--- src/rtl/lcplc_stream_sequencer.sv ---
// rtl/lcplc_stream_sequencer.sv - LCPLC coder front-end: config latch, sample pass-through, framing flags
//
// Accepts one image configuration at a time, forwards raw samples to the coder
// with zero latency, tags each sample with row/slice/band/image framing flags,
// then waits for the coder's final output word before accepting the next image.
//
// Ports:
//   clk, rst                      clock, synchronous active-low reset
//   cfg_valid/cfg_ready           configuration handshake (accepted only in IDLE)
//   cfg_block_rows/cols/bands/blocks, cfg_shift_in, cfg_threshold_in  configuration fields
//   in_valid/in_ready/in_data     raw sample stream in
//   x_valid/x_ready/x_data        sample stream to coder
//   x_last_r/s/b/i                framing flags (row, block-in-band, last band, image)
//   cfg_quant_shift/cfg_threshold latched quantizer settings for the current image
//   coder_out_valid/ready/last    coder output handshake, monitored only
//   busy, done, cfg_err           status: not idle, image finished pulse, bad config pulse
module lcplc_stream_sequencer #(
  parameter int DATA_WIDTH            = 16,
  parameter int MAX_SLICE_SIZE_LOG    = 12,
  parameter int BAND_WIDTH            = 8,
  parameter int BLOCK_COUNT_WIDTH     = 16,
  parameter int QUANTIZER_SHIFT_WIDTH = 4,
  parameter int THRESHOLD_WIDTH       = 64
) (
  input  logic                             clk,
  input  logic                             rst,
  input  logic                             cfg_valid,
  output logic                             cfg_ready,
  input  logic [MAX_SLICE_SIZE_LOG-1:0]    cfg_block_rows,
  input  logic [MAX_SLICE_SIZE_LOG-1:0]    cfg_block_cols,
  input  logic [BAND_WIDTH-1:0]            cfg_bands,
  input  logic [BLOCK_COUNT_WIDTH-1:0]     cfg_blocks,
  input  logic [QUANTIZER_SHIFT_WIDTH-1:0] cfg_shift_in,
  input  logic [THRESHOLD_WIDTH-1:0]       cfg_threshold_in,
  input  logic                             in_valid,
  output logic                             in_ready,
  input  logic [DATA_WIDTH-1:0]            in_data,
  output logic                             x_valid,
  input  logic                             x_ready,
  output logic [DATA_WIDTH-1:0]            x_data,
  output logic                             x_last_r,
  output logic                             x_last_s,
  output logic                             x_last_b,
  output logic                             x_last_i,
  output logic [QUANTIZER_SHIFT_WIDTH-1:0] cfg_quant_shift,
  output logic [THRESHOLD_WIDTH-1:0]       cfg_threshold,
  input  logic                             coder_out_valid,
  input  logic                             coder_out_ready,
  input  logic                             coder_out_last,
  output logic                             busy,
  output logic                             done,
  output logic                             cfg_err
);

  localparam int MSSL = MAX_SLICE_SIZE_LOG;
  localparam int BW   = BAND_WIDTH;
  localparam int BCW  = BLOCK_COUNT_WIDTH;

  typedef enum logic [1:0] {IDLE, STREAM, DRAIN} state_t;

  state_t state_q, state_d;

  logic [MSSL-1:0]                  rows_q, rows_d, cols_q, cols_d;
  logic [BW-1:0]                    bands_q, bands_d;
  logic [BCW-1:0]                   blocks_q, blocks_d;
  logic [QUANTIZER_SHIFT_WIDTH-1:0] shift_q, shift_d;
  logic [THRESHOLD_WIDTH-1:0]       thr_q, thr_d;
  logic [MSSL-1:0]                  col_q, col_d, row_q, row_d;
  logic [BW-1:0]                    band_q, band_d;
  logic [BCW-1:0]                   blk_q, blk_d;
  logic                             done_q, done_d, cfg_err_q, cfg_err_d;

  logic cfg_hs, x_hs, coder_last_hs, cfg_zero;
  logic end_col, end_row, end_band, end_blk;

  assign cfg_hs        = cfg_valid && cfg_ready;
  assign x_hs          = x_valid && x_ready;
  assign coder_last_hs = coder_out_valid && coder_out_ready && coder_out_last;
  assign cfg_zero      = (cfg_block_rows == '0) || (cfg_block_cols == '0) ||
                         (cfg_bands == '0) || (cfg_blocks == '0);

  // Compare against field-1 at full field width; fields are never 0 while
  // streaming, so the subtraction cannot wrap.
  assign end_col  = (col_q  == cols_q   - MSSL'(1));
  assign end_row  = (row_q  == rows_q   - MSSL'(1));
  assign end_band = (band_q == bands_q  - BW'(1));
  assign end_blk  = (blk_q  == blocks_q - BCW'(1));

  // State register
  always_ff @(posedge clk) begin
    if (!rst) state_q <= IDLE;
    else      state_q <= state_d;
  end

  // Next-state logic
  always_comb begin
    state_d = state_q;
    case (state_q)
      IDLE:    if (cfg_hs && !cfg_zero) state_d = STREAM;
      STREAM:  if (x_hs && x_last_i) state_d = DRAIN;
      DRAIN:   if (coder_last_hs) state_d = IDLE;
      default: state_d = IDLE;
    endcase
  end

  // Output logic: STREAM is a pure combinational pass-through
  always_comb begin
    cfg_ready = (state_q == IDLE);
    busy      = (state_q != IDLE);
    x_valid   = (state_q == STREAM) && in_valid;
    in_ready  = (state_q == STREAM) && x_ready;
  end

  assign x_data   = in_data;
  assign x_last_r = x_valid && end_col;
  assign x_last_s = x_last_r && end_row;
  assign x_last_b = x_last_s && end_band;
  assign x_last_i = x_last_b && end_blk;

  // Configuration latch and position counters
  always_comb begin
    rows_d    = rows_q;
    cols_d    = cols_q;
    bands_d   = bands_q;
    blocks_d  = blocks_q;
    shift_d   = shift_q;
    thr_d     = thr_q;
    col_d     = col_q;
    row_d     = row_q;
    band_d    = band_q;
    blk_d     = blk_q;
    done_d    = (state_q == DRAIN) && coder_last_hs;
    cfg_err_d = cfg_hs && cfg_zero;
    if (cfg_hs) begin
      rows_d   = cfg_block_rows;
      cols_d   = cfg_block_cols;
      bands_d  = cfg_bands;
      blocks_d = cfg_blocks;
      shift_d  = cfg_shift_in;
      thr_d    = cfg_threshold_in;
      col_d    = '0;
      row_d    = '0;
      band_d   = '0;
      blk_d    = '0;
    end else if (x_hs) begin
      if (!end_col) begin
        col_d = col_q + MSSL'(1);
      end else begin
        col_d = '0;
        if (!end_row) begin
          row_d = row_q + MSSL'(1);
        end else begin
          row_d = '0;
          if (!end_band) begin
            band_d = band_q + BW'(1);
          end else begin
            band_d = '0;
            blk_d  = end_blk ? '0 : blk_q + BCW'(1);
          end
        end
      end
    end
  end

  always_ff @(posedge clk) begin
    if (!rst) begin
      rows_q    <= '0;
      cols_q    <= '0;
      bands_q   <= '0;
      blocks_q  <= '0;
      shift_q   <= '0;
      thr_q     <= '0;
      col_q     <= '0;
      row_q     <= '0;
      band_q    <= '0;
      blk_q     <= '0;
      done_q    <= 1'b0;
      cfg_err_q <= 1'b0;
    end else begin
      rows_q    <= rows_d;
      cols_q    <= cols_d;
      bands_q   <= bands_d;
      blocks_q  <= blocks_d;
      shift_q   <= shift_d;
      thr_q     <= thr_d;
      col_q     <= col_d;
      row_q     <= row_d;
      band_q    <= band_d;
      blk_q     <= blk_d;
      done_q    <= done_d;
      cfg_err_q <= cfg_err_d;
    end
  end

  assign cfg_quant_shift = shift_q;
  assign cfg_threshold   = thr_q;
  assign done            = done_q;
  assign cfg_err         = cfg_err_q;

endmodule

--- config.mk ---
export PLATFORM = asap7
export DESIGN_NAME = lcplc_stream_sequencer
export DESIGN_NICKNAME = d
export VERILOG_FILES = /design/src/rtl/lcplc_stream_sequencer.sv
export SDC_FILE = /design/constraint.sdc
export NUM_CORES = 1
export LEC_CHECK = 0
export ABC_AREA = 1
export BUFFER_PORTS_ARGS = -buffer_cell BUFx2_ASAP7_75t_R
export CAP_MARGIN = 20
export CORE_MARGIN = 1
export CORE_UTILIZATION = 46
export CORNER = BC
export CTS_BUF_LIST = BUFx8_ASAP7_75t_R BUFx16f_ASAP7_75t_R
export CTS_CLUSTER_SIZE = 25
export DETAILED_ROUTE_END_ITERATION = 6
export PLACE_DENSITY = 0.7
export SYNTH_ARGS = -nofsm -noshare
export SYNTH_HDL_FRONTEND = slang
export SYNTH_SLANG_ARGS = --single-unit
--- constraint.sdc ---
# times in ps, capacitances in fF
create_clock -name clk -period 672 [get_ports clk]
set_input_delay 100.8 -clock clk [delete_from_list [all_inputs] [get_ports clk]]
set_output_delay 100.8 -clock clk [all_outputs]
set_load 10 [all_outputs]
==> results of run 1 <==
-- cell type report --
class	instances	area, µm²
Fill cell	1653	144
Multi-Input combinational cell	707	83.7
Sequential cell	168	49.0
Timing Repair Buffer	203	15.1
Inverter	214	9.39
Clock buffer	19	5.80
Tap cell	130	3.79
Clock inverter	12	1.92
-- metal layers --
layer | GRT usage | vias to the layer above | wire (µm)
M3 | 0.161 | 433 | 1220
M5 | 0.0350 | 4 | 171
M2 | 0.190 | 5078 | 1090
M1 | - | 4009 | -
M6 | 0.000325 | 0 | 0
M4 | 0.0465 | 153 | 302
M7 | 0 | - | 0
-- worst max-delay path, stage by stage, from the launching register on --
cell,delay [ps]
DFFHQNx1,58
NAND2x2,26
NOR2x2,28
NAND2x2,26
XOR2x2,28
NOR2x2,10
NOR3x1,15
NAND3x1,17
NOR2x2,14
NAND3x1,20
INVx1,12
AND2x2,16
BUFx2,24
-- cells by family after synthesis --
| logic type | Yosys count | synth area share |
|---|---|---|
| AOI/OAI and AO/OA | 232 | 0.192 |
| buffers and inverters | 272 | 0.0990 |
| xor gates and xnor gates | 85 | 0.0929 |
| and+or+nand+nor | 390 | 0.284 |
| DFF | 168 | 0.333 |
-- stage by stage --
stage | cells | cell area [µm²]
2_1_floorplan | 1147 | 147
3_3_place_gp | 1421 | 161
3_5_place_dp | 1421 | 161
4_1_cts | 1452 | 168
5_1_grt | 1453 | 169
6_report | 1453 | 169
-- sequential cells by signal (all words and copies together) (netlist names) --
name             cells
cfg_err              1
cfg_quant_shift      4
state_q              2
band_q               8
col_q               12
blocks_q            16
bands_q              8
cfg_threshold       64
cols_q              12
rows_q              12
blk_q               16
done                 1
row_q               12
-- Yosys cell counts (2+ instances only) --
| library cell | number |
|---|---|
| OR3x1 | 2 |
| AND4x1 | 7 |
| BUFx3 | 3 |
| NOR3x1 | 23 |
| AND3x1 | 41 |
| OR5x1 | 4 |
| NAND3x2 | 3 |
| XNOR2x2 | 15 |
| BUFx4f | 3 |
| NOR2x1 | 90 |
| NAND2x1 | 107 |
| NOR3x2 | 3 |
| XOR2x1 | 2 |
| OR4x1 | 15 |
| BUFx6f | 5 |
| AO22x1 | 116 |
| NOR2x2 | 25 |
| NAND3x1 | 28 |
| AO21x1 | 21 |
| XOR2x2 | 67 |
| AOI21x1 | 50 |
| OA21x2 | 7 |
| OAI22x1 | 2 |
| BUFx2 | 45 |
| NAND2x2 | 13 |
| DFFHQNx1 | 168 |
| AND2x2 | 23 |
| OR2x2 | 4 |
| INVx1 | 213 |
| OAI21x1 | 34 |
-- worst max-delay path by stage --
stage,from,end,cells past startpoint
floorplan,cols_q[0],x_last_i,11
global placement,rst,cfg_threshold[63],6
detailed placement,rows_q[1],x_last_i,12
CTS,rows_q[1],x_last_i,12
global route,rows_q[1],x_last_i,12
finish,rows_q[1],x_last_i,12
-- power groups by stage --
stage / Sequential (mW) / Combinational (mW) / Clock [mW]
after detailed placement: 0.425 / 0.280 / 0
after global routing: 0.415 / 0.291 / 0.463
after CTS: 0.414 / 0.281 / 0.450
after global placement: 0.425 / 0.279 / 0
after floorplan: 0.422 / 0.251 / 0
final: 0.414 / 0.279 / 0.446
==> impl_metrics.py, run 1 <==
metrics = {
    "detailed_routing": {
        "wl_um": 2780,
        "ant_nets": 0,
        "firstDrtPassIters": 3,
        "drc": 0,
        "dr.first_iter.drc_count": 150,
        "vias": 9677,
        "routedWlPerCell_um": 1.91,
        "via_per_inst": 6.66,
    },
    "synthesis": {
        "synth_seq_cells": 168,
        "netlist_area_um2": 147,
        "ys_top_cells_by_area": "DFFHQNx1, AO22x1, XOR2x2",
        "synthDistinctLibCells": 38,
        "syn_nets": 1287,
        "netlist_instances": 1147,
        "synth_top_area_share": 0.333,
        "syn_area_per_cell_um2": 0.128,
        "synth_top_area_cell": "DFFHQNx1",
        "async_flop_share": 0,
        "yosys_warnings": 1,
        "ys_seq_area_frac": 0.333,
        "synth-main-ff-cell": "DFFHQNx1",
    },
    "die": {
        "initial_core_util": 0.471,
        "dieArea_um2": 396,
        "core-area_um2": 313,
        "dieWidth_um": 19.9,
        "die_y_um": 19.9,
        "rows": 65,
        "pin_count": 234,
    },
    "clock_tree": {
        "cts_sinks": 168,
        "numCtsBuffers": 17,
        "htreeDepth": 4,
        "clock_latency_ps": 60,
        "cts_resized": 0,
        "cts_setup_buffers": 0,
        "cts-root-buf": "BUFx8",
        "ctsLongestPathBuffers": 2,
        "cts_tree": "done",
        "holdBufCountCts": 0,
        "clk_pin_slew_ps": 12,
    },
    "sta": {
        "fin_crit_ps": 460,
        "hold_viol": 0,
        "setup_viol": 0,
        "worstMarginPinSlew_ps": 206,
        "post-route-period-util": 0.684,
        "fin_setup_tns_ps": 0,
        "slew_headroom": 0.356,
        "timing.fmax_ghz": 2.18,
        "finClkSkew_ps": 5.82,
        "rsz0062_at_grt": "false",
        "finalWorstSetupSlack_ps": 212,
        "whs_ps": 43.3,
        "slew_viol_final": 0,
    },
    "power": {
        "p_leak_nw": 103,
        "peakVddDrop_v": 0.00297,
        "total_power_mw": 1.14,
        "switching_share": 0.322,
        "p_seq_frac": 0.364,
        "p_clk_frac": 0.391,
        "p_int_mw": 0.772,
        "pwr_density_cell_nw_per_um2": 6750,
        "p_sw_mw": 0.366,
        "p_comb_frac": 0.245,
    },
    "critical_path": {
        "regToRegSetupSlack_ps": 308,
        "rr_startpoint": "state_q[1]",
        "cp-start-kind": "flop",
        "end_kind": "output pin",
        "required_ps": 571,
        "reg2reg_depth": 5,
        "path_class": "reg -> out",
        "r2r-end": "cols_q[10]",
        "critPathArrivalTime_ps": 359,
        "critPathMaxFanout": 9,
    },
    "cells_and_area": {
        "area_growth_pct": 14.5,
        "final_common_cell": "INVx1",
        "fin_util": 0.539,
        "mostFrequentLayoutCells": "INVx1, BUFx2, DFFHQNx1",
        "drive_above_1_share": 0.302,
        "fin_nets": 1451,
        "diodes": 0,
    },
    "place": {
        "dp_hpwl_um": 2230,
        "gp_congestion": 0.588,
        "post-place-ws_ps": 273,
        "io_buffers": 201,
    },
    "run_status": {
        "outcome": "complete, no violations",
    },
    "global_route": {
        "grt_max_degree": 118,
        "grt_first_pass_wirelength_um": 4430,
        "grt_pass1_vias": 9334,
        "grt-ovfl-total": 0,
        "grt.total_usage": 0.0877,
    },
    "job": {
        "cap_viol_max_count": 0,
    },
    "worst_hold_path": {
        "holdPathStages": 2,
        "whs_endpoint": "cfg_threshold[55]",
        "hp-start": "cfg_threshold[55]",
        "hold_path_class": "reg -> reg",
    },
}
Power figures use the tool's default switching activity.
==> run 2: changes to the inputs <==
ABC_AREA = 0   (was 1)
PLACE_DENSITY = 0.74   (was 0.7)
clock period = 420 ps   (was 672 ps; I/O delays follow)
==> run 2 against run 1 <==
  * Die area decreased by 14%
  * Via count fell by 8.2%
  * Critical endpoint unchanged
  * Synthesized cell count is 20% lower
  * Non-clock buffer count is 10 higher
  * Clock power up 65%
  * Core utilization grew 1.5 points
  * First-iteration DRC count grew 15%
==> impl_metrics.py, run 2 <==
metrics = {
    "clock_tree": {
        "holdBufCountCts": 0,
        "ctsLongestPathBuffers": 2,
        "htreeDepth": 4,
        "clk_pin_slew_ps": 14,
        "clock_latency_ps": 62,
        "cts-root-buf": "BUFx8",
        "cts_tree": "done",
        "cts_sinks": 168,
        "numCtsBuffers": 17,
    },
    "sta": {
        "slew_viol_final": 0,
        "slew_headroom": 0.557,
        "worstMarginPinSlew_ps": 142,
        "finalWorstSetupSlack_ps": 10.5,
        "fin_setup_tns_ps": 0,
        "finClkSkew_ps": 7.73,
        "setup_viol": 0,
        "hold_viol": 0,
        "post-route-period-util": 0.975,
        "rsz0062_at_grt": "false",
        "fin_crit_ps": 410,
        "timing.fmax_ghz": 2.44,
    },
    "global_route": {
        "grt_max_degree": 81,
        "grt.total_usage": 0.0887,
        "grt_pass1_vias": 8342,
        "top_usage_layer": "M2",
        "grt_first_pass_wirelength_um": 3970,
        "m3_usage": 0.165,
        "grt-ovfl-total": 0,
        "grt_util_m4": 0.0477,
        "grt.m2_usage": 0.195,
    },
    "critical_path": {
        "crit_end": "x_last_i",
        "path_class": "reg -> out",
        "critPathArrivalTime_ps": 347,
        "end_kind": "output pin",
        "cp-start-kind": "flop",
        "critPathMaxFanout": 8,
        "rr_startpoint": "cols_q[2]",
        "r2r-end": "row_q[4]",
        "regToRegSetupSlack_ps": 86,
        "reg2reg_depth": 8,
        "required_ps": 357,
        "critical_path.startpoint": "rows_q[3]",
    },
    "job": {
        "cap_viol_max_count": 0,
    },
    "place": {
        "dp_hpwl_um": 1910,
        "io_buffers": 201,
        "gp_congestion": 0.572,
        "post-place-ws_ps": 62.2,
    },
    "detailed_routing": {
        "via_per_inst": 7.26,
        "dr.first_iter.drc_count": 173,
        "ant_nets": 0,
        "vias": 8883,
        "firstDrtPassIters": 4,
        "routedWlPerCell_um": 2.10,
        "drc": 0,
        "wl_um": 2570,
    },
    "cells_and_area": {
        "final_common_cell": "BUFx2",
        "fillCellCount": 1276,
        "seq_area_um2": 49.0,
        "drive_above_1_share": 0.375,
        "largest_reg_flops": 64,
        "multi_input_area_um2": 63.8,
        "fin_util": 0.554,
        "mostFrequentLayoutCells": "BUFx2, DFFHQNx1, INVx1",
        "fin_nets": 1231,
        "diodes": 0,
        "area_growth_pct": 18.4,
    },
    "die": {
        "dieWidth_um": 18.5,
        "dieArea_um2": 340,
        "core-area_um2": 266,
        "rows": 60,
        "initial_core_util": 0.468,
        "die_y_um": 18.5,
        "pin_count": 234,
    },
    "worst_hold_path": {
        "hp-start": "cfg_threshold_in[28]",
        "hold_path_class": "in -> reg",
    },
    "synthesis": {
        "yosys_warnings": 1,
        "ys_seq_area_frac": 0.394,
        "syn_nets": 1061,
        "synth_seq_cells": 168,
        "synth_top_area_share": 0.394,
        "synth_top_area_cell": "DFFHQNx1",
        "synth_most_common_cell": "DFFHQNx1",
        "async_flop_share": 0,
        "ys_top_cells_by_area": "DFFHQNx1, AO22x1, XNOR2x2",
        "ys_top_cells_by_count": "DFFHQNx1, INVx1, AO22x1",
        "synthDistinctLibCells": 41,
        "netlist_area_um2": 124,
        "synth-main-ff-cell": "DFFHQNx1",
        "syn_area_per_cell_um2": 0.135,
        "netlist_instances": 921,
    },
    "power": {
        "p_leak_nw": 90.3,
        "pwr_density_cell_nw_per_um2": 11800,
        "peakVddDrop_v": 0.00722,
    },
    "run_status": {
        "outcome": "complete, no violations",
    },
}
==> run 2: cell count changes in the layout (fill, tap and decap cells not counted), moves of 19 or more <==
cell	delta
AND4x1	+20
AOI21x1	-37
INVx1	-58
NAND2x1	-83
NAND3x1	-21
NOR2x1	-74
NOR2x2	-24
OAI21x1	-19
XNOR2x2	+28
XOR2x2	-39
==> run 2: critical path, cell delays in order (launching register included) <==
cell      delay (ps)
DFFHQNx1          49
AND5x2            41
AND4x1            28
XNOR2x1           19
AND4x1            25
AND5x2            32
AND4x2            28
AND3x1            23
AND2x2            17
BUFx3             21
==> run 2: cell type report <==
type,instances,area share
tap,120,0.0238
inverter,154,0.0457
timing repair buffer,213,0.108
multi-input combinational,537,0.433
clock inverter,13,0.0186
clock buffer,18,0.0382
sequential,168,0.333
==> run 2: through the flow <==
| step | hold slack (ps) | instance area, µm² | cells | total power, mW |
|---|---|---|---|---|
| 5_1_grt | 7.47 | 147 | 1223 | 1.78 |
| 2_1_floorplan | 41.0 | 124 | 921 | 0.967 |
| 6_report | 13.4 | 147 | 1223 | 1.74 |
| 3_3_place_gp | 42.9 | 138 | 1183 | 1.01 |
| 3_5_place_dp | 43.0 | 138 | 1184 | 1.01 |
| 4_1_cts | 11.8 | 147 | 1215 | 1.74 |
==> run 2: worst min path at each step <==
| stage | endpoint | depth (start not counted) |
|---|---|---|
| after floorplan | band_q[6] | 1 |
| after global placement | cfg_threshold[55] | 2 |
| after detailed placement | cfg_threshold[24] | 2 |
| after CTS | cfg_threshold[28] | 2 |
| after global routing | cfg_threshold[52] | 2 |
| final | cfg_threshold[28] | 2 |
==> run 2: power by group <==
| group | switching [mW] | internal (mW) | total, mW |
|---|---|---|---|
| clock | 0.320 | 0.418 | 0.738 |
| sequential | 0.0225 | 0.647 | 0.669 |
| combinational | 0.185 | 0.145 | 0.331 |
| total | 0.528 | 1.21 | 1.74 |
==> run 2: kinds of logic after synthesis <==
family	after synthesis	share of synthesized area
buf+inv	216	0.0943
flops	168	0.394
xor+xnor	74	0.0957
compound gates	205	0.204
simple gates	258	0.212
==> run 2: repair_timing <==
| action | 4_1_cts | 5_1_grt |
|---|---|---|
| setup buffers | 0 | 8 |
| resized for setup | 2 | 2 |
| setup endpoints to repair | 1 | 1 |
==> run 2: metal layers <==
layer	share of wire	vias to the layer above	routed length [µm]
M1	-	3519	-
M7	0	-	0
M4	0.12	135	298
M5	0.042	10	108
M2	0.39	4730	997
M6	0	0	0
M3	0.45	489	1170
